## src/rtl/fifo_pkg.sv

```systemverilog
`default_nettype none
// ============================================================================
// Module      : fifo_pkg
// Description : Shared constants and helper function for the generic FIFO.
// Revision    : 1.0 - initial release
// ============================================================================
package fifo_pkg;

    localparam int C_DEFAULT_WORD_SIZE = 22;

    localparam int MODE_REG  = 0;
    localparam int MODE_FWFT = 1;

    // Bits needed to encode values 0..value-1 (0 for value <= 1).
    function automatic int clog2(input int value);
        int result;
        int remain;
        result = 0;
        remain = value - 1;
        while (remain > 0) begin
            result = result + 1;
            remain = remain >> 1;
        end
        return result;
    endfunction

endpackage
`default_nettype wire

```

## src/rtl/fifo_ram.sv

```systemverilog
`default_nettype none
// ============================================================================
// Module      : fifo_ram
// Description : DEPTH x WORD_SIZE storage, synchronous write, asynchronous read.
// Revision    : 1.0 - initial release
// ============================================================================
module fifo_ram
    import fifo_pkg::*;
#(
    parameter int WORD_SIZE = C_DEFAULT_WORD_SIZE,
    parameter int DEPTH     = 20,
    parameter int AW        = clog2(DEPTH)
) (
    input  logic                 clk,
    input  logic                 write_enable,
    input  logic [AW-1:0]        write_addr,
    input  logic [WORD_SIZE-1:0] write_data,
    input  logic [AW-1:0]        read_addr,
    output logic [WORD_SIZE-1:0] read_data
);

    logic [WORD_SIZE-1:0] r_mem [DEPTH];

    always_ff @(posedge clk) begin
        if (write_enable) begin
            r_mem[write_addr] <= write_data;
        end
    end

    assign read_data = r_mem[read_addr];

endmodule
`default_nettype wire

```

## src/rtl/sync_fifo_gen.sv

```systemverilog
`default_nettype none
// ============================================================================
// Module      : sync_fifo_gen
// Description : Parametrised synchronous FIFO, registered or FWFT read data.
// Revision    : 1.0 - initial release
// ============================================================================
module sync_fifo_gen
    import fifo_pkg::*;
#(
    parameter int WORD_SIZE = C_DEFAULT_WORD_SIZE,
    parameter int DEPTH     = 20,
    parameter int FWFT      = MODE_REG,
    parameter int AF_MARGIN = 2,
    parameter int AE_MARGIN = 2,
    parameter int CW        = clog2(DEPTH + 1)
) (
    input  logic                 clk,
    input  logic                 reset,
    input  logic                 write_enable,
    input  logic                 read_enable,
    input  logic                 flush,
    input  logic                 clear_errors,
    input  logic [WORD_SIZE-1:0] data_in,
    output logic [WORD_SIZE-1:0] data_out,
    output logic                 empty_signal,
    output logic                 full_signal,
    output logic                 almost_empty,
    output logic                 almost_full,
    output logic [CW-1:0]        count,
    output logic                 overflow,
    output logic                 underflow
);

    localparam int             c_AW       = clog2(DEPTH);
    localparam logic [c_AW-1:0] c_LAST_PTR = c_AW'(DEPTH - 1);
    localparam int             c_AF_LEVEL = DEPTH - AF_MARGIN;
    localparam logic           c_AF_RESET = (AF_MARGIN >= DEPTH);

    logic [c_AW-1:0]      r_head;
    logic [c_AW-1:0]      r_tail;
    logic [CW-1:0]        r_count;
    logic                 r_empty;
    logic                 r_full;
    logic                 r_almost_empty;
    logic                 r_almost_full;
    logic                 r_overflow;
    logic                 r_underflow;
    logic [WORD_SIZE-1:0] r_data_out;

    logic                 w_rd_ok;
    logic                 w_wr_ok;
    logic                 w_push;
    logic                 w_pop;
    logic [c_AW-1:0]      w_head_next;
    logic [c_AW-1:0]      w_tail_next;
    logic [CW-1:0]        w_count_next;
    logic [WORD_SIZE-1:0] w_ram_rdata;

    function automatic logic [c_AW-1:0] next_ptr(input logic [c_AW-1:0] ptr);
        return (ptr == c_LAST_PTR) ? '0 : ptr + c_AW'(1);
    endfunction

    // Full-with-read is accepted as a pass-through; flush suppresses both sides.
    assign w_rd_ok = read_enable & ~r_empty;
    assign w_wr_ok = write_enable & (~r_full | w_rd_ok);
    assign w_push  = w_wr_ok & ~flush;
    assign w_pop   = w_rd_ok & ~flush;

    always_comb begin
        w_head_next  = r_head;
        w_tail_next  = r_tail;
        w_count_next = r_count;
        if (flush) begin
            w_head_next  = '0;
            w_tail_next  = '0;
            w_count_next = '0;
        end else begin
            if (w_push) begin
                w_head_next = next_ptr(r_head);
            end
            if (w_pop) begin
                w_tail_next = next_ptr(r_tail);
            end
            if (w_push && !w_pop) begin
                w_count_next = r_count + CW'(1);
            end else if (w_pop && !w_push) begin
                w_count_next = r_count - CW'(1);
            end
        end
    end

    always_ff @(posedge clk or negedge reset) begin
        if (!reset) begin
            r_head         <= '0;
            r_tail         <= '0;
            r_count        <= '0;
            r_empty        <= 1'b1;
            r_full         <= 1'b0;
            r_almost_empty <= 1'b1;
            r_almost_full  <= c_AF_RESET;
            r_overflow     <= 1'b0;
            r_underflow    <= 1'b0;
            r_data_out     <= '0;
        end else begin
            r_head         <= w_head_next;
            r_tail         <= w_tail_next;
            r_count        <= w_count_next;
            r_empty        <= (w_count_next == '0);
            r_full         <= (w_count_next == CW'(DEPTH));
            r_almost_empty <= (int'(w_count_next) <= AE_MARGIN);
            r_almost_full  <= (int'(w_count_next) >= c_AF_LEVEL);
            r_overflow     <= (write_enable & ~w_wr_ok & ~flush) | (r_overflow & ~clear_errors);
            r_underflow    <= (read_enable & r_empty & ~flush) | (r_underflow & ~clear_errors);
            if ((FWFT == MODE_REG) && w_pop) begin
                r_data_out <= w_ram_rdata;
            end
        end
    end

    fifo_ram #(
        .WORD_SIZE (WORD_SIZE),
        .DEPTH     (DEPTH),
        .AW        (c_AW)
    ) u_fifo_ram (
        .clk          (clk),
        .write_enable (w_push),
        .write_addr   (r_head),
        .write_data   (data_in),
        .read_addr    (r_tail),
        .read_data    (w_ram_rdata)
    );

    generate
        if (FWFT == MODE_FWFT) begin : g_fwft
            assign data_out = r_empty ? '0 : w_ram_rdata;
        end else begin : g_reg
            assign data_out = r_data_out;
        end
    endgenerate

    assign empty_signal = r_empty;
    assign full_signal  = r_full;
    assign almost_empty = r_almost_empty;
    assign almost_full  = r_almost_full;
    assign count        = r_count;
    assign overflow     = r_overflow;
    assign underflow    = r_underflow;

endmodule
`default_nettype wire
```

## config.mk

```make
export PLATFORM = asap7
export DESIGN_NAME = sync_fifo_gen
export DESIGN_NICKNAME = d
export VERILOG_FILES = /design/src/rtl/fifo_pkg.sv /design/src/rtl/fifo_ram.sv /design/src/rtl/sync_fifo_gen.sv
export SDC_FILE = /design/constraint.sdc
export NUM_CORES = 1
export LEC_CHECK = 0
export BUFFER_PORTS_ARGS = -buffer_cell BUFx2_ASAP7_75t_R
export CAP_MARGIN = 0
export CORE_UTILIZATION = 40
export CORNER = TC
export CTS_BUF_LIST = BUFx2_ASAP7_75t_R
export CTS_CLUSTER_DIAMETER = 15
export DETAILED_ROUTE_END_ITERATION = 12
export PLACE_DENSITY_LB_ADDON = 0.25
export SYNTH_ARGS = -nofsm -noshare
export SYNTH_HDL_FRONTEND = slang
export SYNTH_HIERARCHICAL = 1
export SYNTH_MINIMUM_KEEP_SIZE = 0
export SYNTH_SLANG_ARGS = --single-unit
export TNS_END_PERCENT = 100
```

## constraint.sdc

```tcl
# times in ps, capacitances in fF
create_clock -name clk -period 740 [get_ports clk]
set_input_delay 148 -clock clk [delete_from_list [all_inputs] [get_ports clk]]
set_output_delay 148 -clock clk [all_outputs]
set_load 0.5 [all_outputs]
```

# After elaboration in Yosys (flattened, before gate mapping)
# Memory sizes are Yosys's and may differ from the RTL's. A register that Yosys moved wholly into a read port is not among the register bits.
# Cells that the tools add are included.
word_totals:
  register_bits: 21
  latch_bits: 0
  ramBits: 440
  mem_bits_ro: 0
  in_bits: 28
  output_inout_bits: 33
  n_memories: 1
mem_list:
  columns: ["name", "words", "width", "rd", "rd_ports_with_merged_regs", "wr", "line_no", "text"]
  rows:
  - ["u_fifo_ram.r_mem", 20, 22, 1, 1, 1, "fifo_ram.sv:22", "logic [WORD_SIZE-1:0] r_mem [DEPTH];"]
op_classes:
  addsub: 4
  n_mul: 0
  n_div: 0
  n_lt_le_gt_ge: 2
  eq_ne: 3
  shifts: 0
  muxes: 11
  bitwise: 18
  n_reduce_logical: 8
op_table:
  columns: ["cell", "n"]
  rows:
  - ["two-way mux 5 bit", 9]
  - ["adder 5 x 1 -> 5 bit, second input constant", 3]
  - ["== test 5 bit, second input constant", 3]
  - ["bitwise AND 1 bit", 10]
  - [">= comparator 5 bit, second input constant", 1]
  - ["<= comparator 5 x 2 -> 1 bit, second input constant", 1]
  - ["logical NOT 5 bit", 1]
  - ["inverter 1 bit", 5]
  - ["subtractor 5 x 1 -> 5 bit, second input constant", 1]
  - ["nonzero test 2 bit", 2]
  - ["logical NOT 1 bit", 3]
  - ["bitwise OR 1 bit", 3]
  - ["logical AND 1 bit", 2]
  - ["two-way mux 1 bit", 2]

# Longest topological paths before layout
# Gate-level depths: netlist of run 1.
depth:
  ltp_word: 11
  ltp_mapped: 10

# By module
# Netlist of run 1, hierarchy kept.
by_module_without_submodules:
  columns: ["module", "instances", "cells_each", "area_per_inst_um2", "seq_area_each_um2"]
  rows:
  - ["fifo_ram", 1, 2260, 290.186, 128.304]
  - ["sync_fifo_gen", 1, 227, 32.280, 16.300]

# Worst setup path before layout of run 1
# No wires, ideal clock.
synth_path:
  kind: "input-to-reg"
  from: "input flush"
  to: "memory u_fifo_ram/r_mem[0][10] in the netlist's numbering"
  setup_time_ps: 5.8
  arrival_time_ps: 411.7
  required_time_ps: 734.2
  path_slack_ps: 322.4
  stages: 9
  n_path_buf: 3
  path_cell_list: "BUFx2 -> OR3x1 -> INVx2 -> AND3x1 -> BUFx3 -> AND2x4 -> BUFx3 -> NOR2x1 -> AO21x1"
synth_between:
  elab_chain_cells: 4
synth_lines:
  columns: ["item", "line_no", "text"]
  rows:
  - ["start: declaration", "sync_fifo_gen.sv:21", "input logic flush,"]
  - ["inverter 1 bit", "sync_fifo_gen.sv:66", "assign w_push = w_wr_ok & ~flush;"]
  - ["bitwise AND 1 bit", "sync_fifo_gen.sv:66", null]
  - ["net w_push", "sync_fifo_gen.sv:52", "logic w_push;"]
  - ["two-way mux 1 bit", "fifo_ram.sv:25", "if (write_enable) begin"]
  - ["two-way mux 1 bit (implied by the code)", "fifo_ram.sv:26", "r_mem[write_addr] <= write_data;"]
  - ["end: declaration", "fifo_ram.sv:22", null]
# The timed path passes the listed nets, and every way through them passes these cells.

==> summary.txt, run 1 <==
Run status
  • Run status: finished with violations
  • Failing checks: slew limit

Clock network
  • CTS tree: done
  • Gates resized, CTS repair: 0
  • Clock sink count: between 400 and 500
  • Clock latency on the worst-skew pair: around 120 ps
  • CTS clk-pin slew, worst paths: around 28 ps
  • Hold buffer count at cts: 0
  • H-tree levels: 3
  • Cts bufs inserted: 86
  • Post CTS Setup Buffer Count: 0
  • Clk buf depth: 3
  • Root buf cell: BUFx2

Logic synthesis
  • Synth area leaders: DFFHQNx1 40%, AO21x1 12%, NOR2x1 12%
  • Netlist cell types: 39
  • Synth Cell Area: about 320 µm²
  • Share of the synthesized area in the top cell type: around two fifths
  • Cell taking the most area after synthesis: DFFHQNx1
  • Top_reg_cell synth: DFFHQNx1
  • Syn avg cell area: roughly 0.13 µm²
  • Mapped Cells: between 2,000 and 2,500
  • #FFs+latches synth: ~480
  • Async set-or-reset flop fraction in the synthesized netlist: under 10%
  • Yosys warns: 33
  • Seq/Total Area, Yosys: 44.8%

Finish
  • Final nets: around 2,500
  • Diodes inserted: 0
  • Fraction of layout cells with a size suffix above 1: between 20% and 30%
  • Area Overhead vs Synth: 3.16%

Drt
  • Routed wire length: 7370 µm
  • DR vias: between 20,000 and 25,000
  • Wirelength per Cell: about 2.6 µm
  • DR vias/cell: just under 8
  • Drt pass-1 iters: 4
  • DRC: 0
  • ANT nets after route: 0
  • Initial DRC Count: 568

Worst hold path
  • Hold-critical path depth: 2
  • Hold Path Sink: count[1]
  • Hold_sp: flush
  • HP Class: input port to flop

Global routing
  • Vias in the first global route: roughly 19,000
  • Largest net degree at the start of global routing: around 100
  • GRT Util Overall: about a tenth
  • First-pass GRT wire length: around 11,000 µm
  • Grt total ovfl: 0

Power
  • Clock share of power: 27.0%
  • Sequential power share: between 50% and 60%
  • Leak: roughly 290 nW
  • Post-layout power: 1.76 mW
  • Peak VDD IR: between 0.001 and 0.0015 V
  • Combinational share of power: 19.4%
  • Sw Ratio: 28.5%
  • P_sw: 0.501 mW
  • Power Density: roughly 5300 nW/µm²
  • Int Power: approximately 1.3 mW

STA
  • TNS Setup: 0 ps
  • Final max-slew violation count: 31
  • Fin crit period: approximately 570 ps
  • Slew at the pin with the worst max-slew slack: 341 ps
  • Tcrit/Tclk final: 76.7%
  • Endpoints failing hold: 0
  • Endpoints failing setup: 0
  • Worst Slack Setup Final: 173 ps
  • Slew HR: -6.65%
  • RSZ-0062 raised after global routing: false
  • Fmax achieved: roughly 1800 MHz
  • Layout Skew: around 12 ps

Worst setup path
  • Crit path capture type: flop
  • Crit Reg-Reg Startpoint: r_tail[1]
  • Reg2reg setup slack: 173 ps
  • CP arrival: roughly 660 ps
  • Crit-path max FO: 82
  • Crit Reg-Reg Endpoint: data_out[6]
  • CP Data Required Time: around 840 ps
  • CP Launch Type: flop
  • CP Class: flop to flop
  • R2R cell count: 9

Die
  • Die height: 30.4 µm
  • DIE AREA: between 900 and 1000 µm²
  • Die X: about 30 µm
  • IO Pins: 61
  • Core area: ~800 µm²
  • Row count: between 100 and 150
  • Starting density of the core: around 40%

Placement
  • PortBufs: 60
  • RD Place Congestion: between 0.5 and 0.6
  • Dpl hpwl: around 4100 µm
  • Worst slack, placed: 200 ps

Flow run
  • Max Cap Viol: 0
-- layout by cell type (no fill, tap or decap), types with 2 or more instances in the layout --
cell type	n
AND2x2	44
INVx1	145
OA211x2	94
OR4x1	2
AOI21x1	6
AND2x4	8
XNOR2x2	4
OAI22x1	3
OR3x1	32
OR2x2	2
DFFHQNx1	440
NOR2x1	425
NAND2x1	344
AO221x1	28
AND3x1	33
BUFx6f	3
AOI22x1	2
AO33x2	55
INVx2	15
INVx3	6
BUFx3	11
DFFASRHQNx1	43
TIEHIx1	43
AO32x1	3
AO21x1	457
OA21x2	83
AND4x1	5
BUFx2	197
OAI21x1	3
-- worst max-delay path by stage --
| stage | from | end | slack, ps | cells past startpoint |
|---|---|---|---|---|
| after global routing | r_tail[1] | data_out[6] | 156 | 9 |
| after global placement | r_tail[1] | data_out[6] | 201 | 9 |
| after floorplan | flush | u_fifo_ram/r_mem[0][10] | 322 | 9 |
| final | r_tail[1] | data_out[6] | 173 | 9 |
| after CTS | r_tail[1] | data_out[6] | 191 | 9 |
| after detailed placement | r_tail[1] | data_out[6] | 200 | 9 |
-- registers in the layout (all words and copies together) (netlist names) --
| signal | flops |
|---|---|
| u_fifo_ram/r_mem | 440 |
| data_out | 22 |
| count | 5 |
| r_head | 5 |
| r_tail | 5 |
| almost_empty | 1 |
| almost_full | 1 |
| empty_signal | 1 |
| full_signal | 1 |
| overflow | 1 |
| underflow | 1 |
-- through the flow --
step	util, %	std cells	area (µm²)	hold WS (ps)
after floorplan	-	2529	324	61.7
after global placement	40.4	2656	322	65.5
after detailed placement	40.4	2656	322	64.8
after CTS	41.8	2809	333	42.5
after global routing	41.8	2809	333	34.6
final	41.8	2809	333	53.8
-- synth_stat cells, types with 2 or more instances --
library cell and number:
NAND2x1 344, OR4x1 2, AO221x1 28, AO32x1 3, OA21x2 83, OA211x2 94
AND2x2 44, DFFASRHQNx1 43, DFFHQNx1 440, OAI21x1 3, AO33x2 55, BUFx3 30
AOI21x1 6, BUFx6f 4, AND3x1 33, OR2x2 2, INVx1 146, BUFx2 170
AOI22x1 2, BUFx4f 4, AO21x1 457, NOR2x1 425, INVx2 6, AND4x1 5
OR3x1 32, OAI22x1 3, XNOR2x2 4, AND2x4 8
-- worst max-delay path, stage by stage (launching register included) --
cell,delay (ps)
DFFASRHQNx1,77
INVx4,59
INVx5,79
BUFx10,88
AO21x1,42
AO221x1,32
NOR2x1,17
OR3x1,23
OR3x1,17
OA21x2,21
-- logic make-up after synthesis --
kind of cell	after synthesis	synth area share, %
AND/OR/NAND/NOR	899	24.7
AO/OA/AOI/OAI	738	23.1
flip-flops	483	44.8
buffers and inverters	362	7.20
XOR/XNOR	4	0.199
other	1	0.0136
-- power by group through the flow --
stage	Sequential, mW	Clock (mW)	Combinational, mW
finish	0.941	0.474	0.341
global placement	0.971	0	0.339
detailed placement	0.972	0	0.340
global route	0.945	0.510	0.359
floorplan	0.965	0	0.290
CTS	0.941	0.480	0.342
-- routing by layer --
layer / GRT usage [%] / wire length, µm
M2: 23.4 / 3150
M3: 18.5 / 3440
M4: 2.26 / 634
M5: 1.74 / 155
M6: 0 / 0
M7: 0 / 0
-- layout make-up --
type	instances	area, µm²
well taps	261	7.61
tie cells	43	1.88
inverters	153	6.97
fillers	3786	463
flip-flops and latches	483	145
repair buffers	75	5.98
multi-input cells	1641	155
clock buffers	137	9.99
clock inverters	16	1.02
Note: power is estimated with default switching activity, not from simulation.
==> run 2, diff against run 1 <==
clock period = 540 ps   (was 740 ps; I/O delays follow)
==> run 2 against run 1 <==
Effect of this change: the flow now finishes without violations; worst hold slack got worse by 37 ps; core utilization grew 0.45 points; combinational power rose by 37%; clock skew fell by 1.6 ps; final area is 1.1% higher; flip-flop and latch count stayed put; worst setup slack worse by 75 ps; fmax is 28% higher; critical path type unchanged; critical endpoint unchanged; largest power group unchanged.
==> summary.txt, run 2 (synthesized netlist as in run 1, its figures left out) <==
Run status
  • Run status: completed

STA
  • TNS Setup: 0 ps (unchanged)
  • Fmax achieved: 2260 MHz (+28%)
  • Tcrit/Tclk final: 81.9% (+5.2 points)
  • Min Hold Slack: 16.8 ps (-37.0 ps)
  • Slew at the pin with the worst max-slew slack: 256 ps (-85.4 ps)
  • Final max-slew violation count: 0 (-100%)
  • Layout Skew: 10.5 ps (-1.56 ps)
  • Endpoints failing setup: 0 (unchanged)
  • Endpoints failing hold: 0 (unchanged)
  • Fin crit period: 442 ps (-125 ps)
  • RSZ-0062 raised after global routing: false
  • Slew HR: 20.0% (+27 points)

Worst setup path
  • CP Data Required Time: 647 ps (-190 ps)
  • Crit path capture type: flop
  • Worst path max stage delay: 95 ps (+6 ps)
  • Worst Path Buf+Inv: 2 (-1)
  • Top cell by count, worst path: OR3x1
  • Crit path max-delay cell type: BUFx3
  • Crit-path max FO: 45 (-45%)
  • CP arrival: 549 ps (-115 ps)
  • CP Class: flop to flop
  • Delay-heaviest family, CP: buffers and inverters
  • CP Launch Type: flop
  • Worst-path cell chain: INVx4 > BUFx3 > AND2x2 > AO21x1 > AO221x1 > NOR2x1 > OR3x1 > OR3x1 > OA21x2

Die
  • Row count: 104 (unchanged)
  • Die height: 30.4 µm (unchanged)
  • Die X: 30.4 µm (unchanged)
  • Starting density of the core: 40.5% (unchanged)
  • Core area: 796 µm² (unchanged)
  • DIE AREA: 924 µm² (unchanged)
  • IO Pins: 61 (unchanged)

Finish
  • Diodes inserted: 0 (unchanged)
  • Fraction of layout cells with a size suffix above 1: 21.9% (+1.0 points)
  • Max reg flops: 440 (unchanged)
  • Top reg by flops: u_fifo_ram/r_mem
  • Final nets: 2,546 (+1.4%)
  • Util after Layout: 42.2% (+0.45 points)
  • Commonest non-fill, non-tap cells in the layout: 457 x AO21x1, 440 x DFFHQNx1, 425 x NOR2x1
  • Finished Cell Area: 336 µm² (+1.1%)
  • Fillers: 3,910 (+3.3%)
  • Area Overhead vs Synth: 4.26%
  • Most common cell after layout, fill and taps aside: AO21x1

Global routing
  • Grt total ovfl: 0 (unchanged)
  • First-pass GRT wire length: 11,000 µm (about the same)
  • Vias in the first global route: 19,400 (+0.97%)
  • Largest net degree at the start of global routing: 66 (-33%)
  • GRT Util Overall: 9.41% (-0.025 points)

Drt
  • M4 routed WL: 711 µm (+12%)
  • Drt pass-1 iters: 4 (unchanged)
  • DRC: 0 (unchanged)
  • M3 routed WL: 3320 µm (-3.4%)
  • Routed wire length: 7380 µm (about the same)
  • Initial DRC Count: 630 (+11%)
  • Wire length on M2: 3190 µm (+1.4%)
  • Wirelength per Cell: 2.59 µm (-1.1%)
  • DR vias: 21,600 (+0.22%)
  • ANT nets after route: 0 (unchanged)
  • DR vias/cell: 7.61 (-0.98%)

Clock network
  • CTS clk-pin slew, worst paths: 25 ps (-3 ps)
  • Clock latency on the worst-skew pair: 118 ps (about the same)
  • H-tree levels: 3 (unchanged)
  • CTS tree: done
  • Root buf cell: BUFx2
  • Clk buf depth: 3 (unchanged)
  • Cts bufs inserted: 87 (+1.2%)
  • Clock sink count: 483 (unchanged)

Placement
  • PortBufs: 60 (unchanged)
  • Placement-stage cell area: 325 µm² (+1.1%)
  • Dpl hpwl: 4310 µm (+5.5%)
  • RD Place Congestion: 0.573 (+1.7%)

Power
  • P_sw: 0.685 mW (+37%)
  • Sw Ratio: 28.5% (about the same)
  • Post-layout power: 2.40 mW (+37%)
  • Sequential power share: 53.7% (about the same)
  • Leak: 296 nW (+3.1%)
  • Int Power: 1.72 mW (+37%)
  • Power Density: 7140 nW/µm² (+35%)
  • Peak VDD IR: 0.00169 V (+54%)
  • Combinational share of power: 19.5% (about the same)
  • Clock share of power: 26.8% (-0.2 points)

Worst hold path
  • HP Class: input port to flop

Flow run
  • Max Cap Viol: 0 (unchanged)
==> run 2: cell types whose count changed in the layout (fill, tap and decap cells not counted) <==
cell,change
INVx2,+7
BUFx6f,+14
BUFx2,-1
BUFx10,-1
INVx3,-5
BUFx3,+20
==> run 2: power by group through the flow <==
stage	Clock (mW)	Combinational, mW	Sequential, mW
3_5_place_dp	0	0.467	1.33
3_3_place_gp	0	0.463	1.33
4_1_cts	0.653	0.469	1.29
2_1_floorplan	0	0.397	1.32
5_1_grt	0.694	0.492	1.30
6_report	0.644	0.468	1.29
==> run 2: worst paths after layout <==
kind | start | to | slack [ps] | cells after the start
min in group asynchronous | reset | data_out[11] | 22 | 1
worst max register to register | r_tail[1] | data_out[6] | 98 | 9
worst max-delay path | r_tail[1] | data_out[6] | 98 | 9
worst min register to register | u_fifo_ram/r_mem[12][19] | u_fifo_ram/r_mem[12][19] | 65 | 2
worst min-delay path | flush | count[1] | 17 | 2
max in group asynchronous | reset | almost_empty | 400 | 1
==> run 2: what timing repair did <==
item                      in CTS  in global routing
hold endpoints to repair       0                  2
gates resized for setup        0                  0
hold buffers                   0                  1
setup buffers                  0                  0
==> run 2: per-stage QoR <==
stage               setup slack (ps)  instances
global route                    84.7       2843
floorplan                        162       2529
global placement                85.1       2689
detailed placement              79.7       2689
CTS                             99.5       2842
finish                          97.7       2843
==> run 2: metal layers <==
| metal | up-vias | share of wire (%) | global-route usage, % |
|---|---|---|---|
| M1 | 8335 | - | - |
| M2 | 11900 | 43 | 24.0 |
| M3 | 1253 | 45 | 17.9 |
| M4 | 156 | 9.6 | 2.36 |
| M5 | 0 | 2.1 | 1.62 |
| M6 | 0 | 0 | 0 |
| M7 | - | 0 | 0 |
==> run 2: layout make-up <==
| cell class | count | area (µm²) | share of cell area, % |
|---|---|---|---|
| multi-input cells | 1641 | 155 | 46.0 |
| flip-flops and latches | 483 | 145 | 43.0 |
| clock buffers | 135 | 9.84 | 2.93 |
| repair buffers | 109 | 9.64 | 2.87 |
| well taps | 261 | 7.61 | 2.26 |
| inverters | 153 | 6.97 | 2.07 |
| tie cells | 43 | 1.88 | 0.559 |
| clock inverters | 18 | 1.06 | 0.317 |
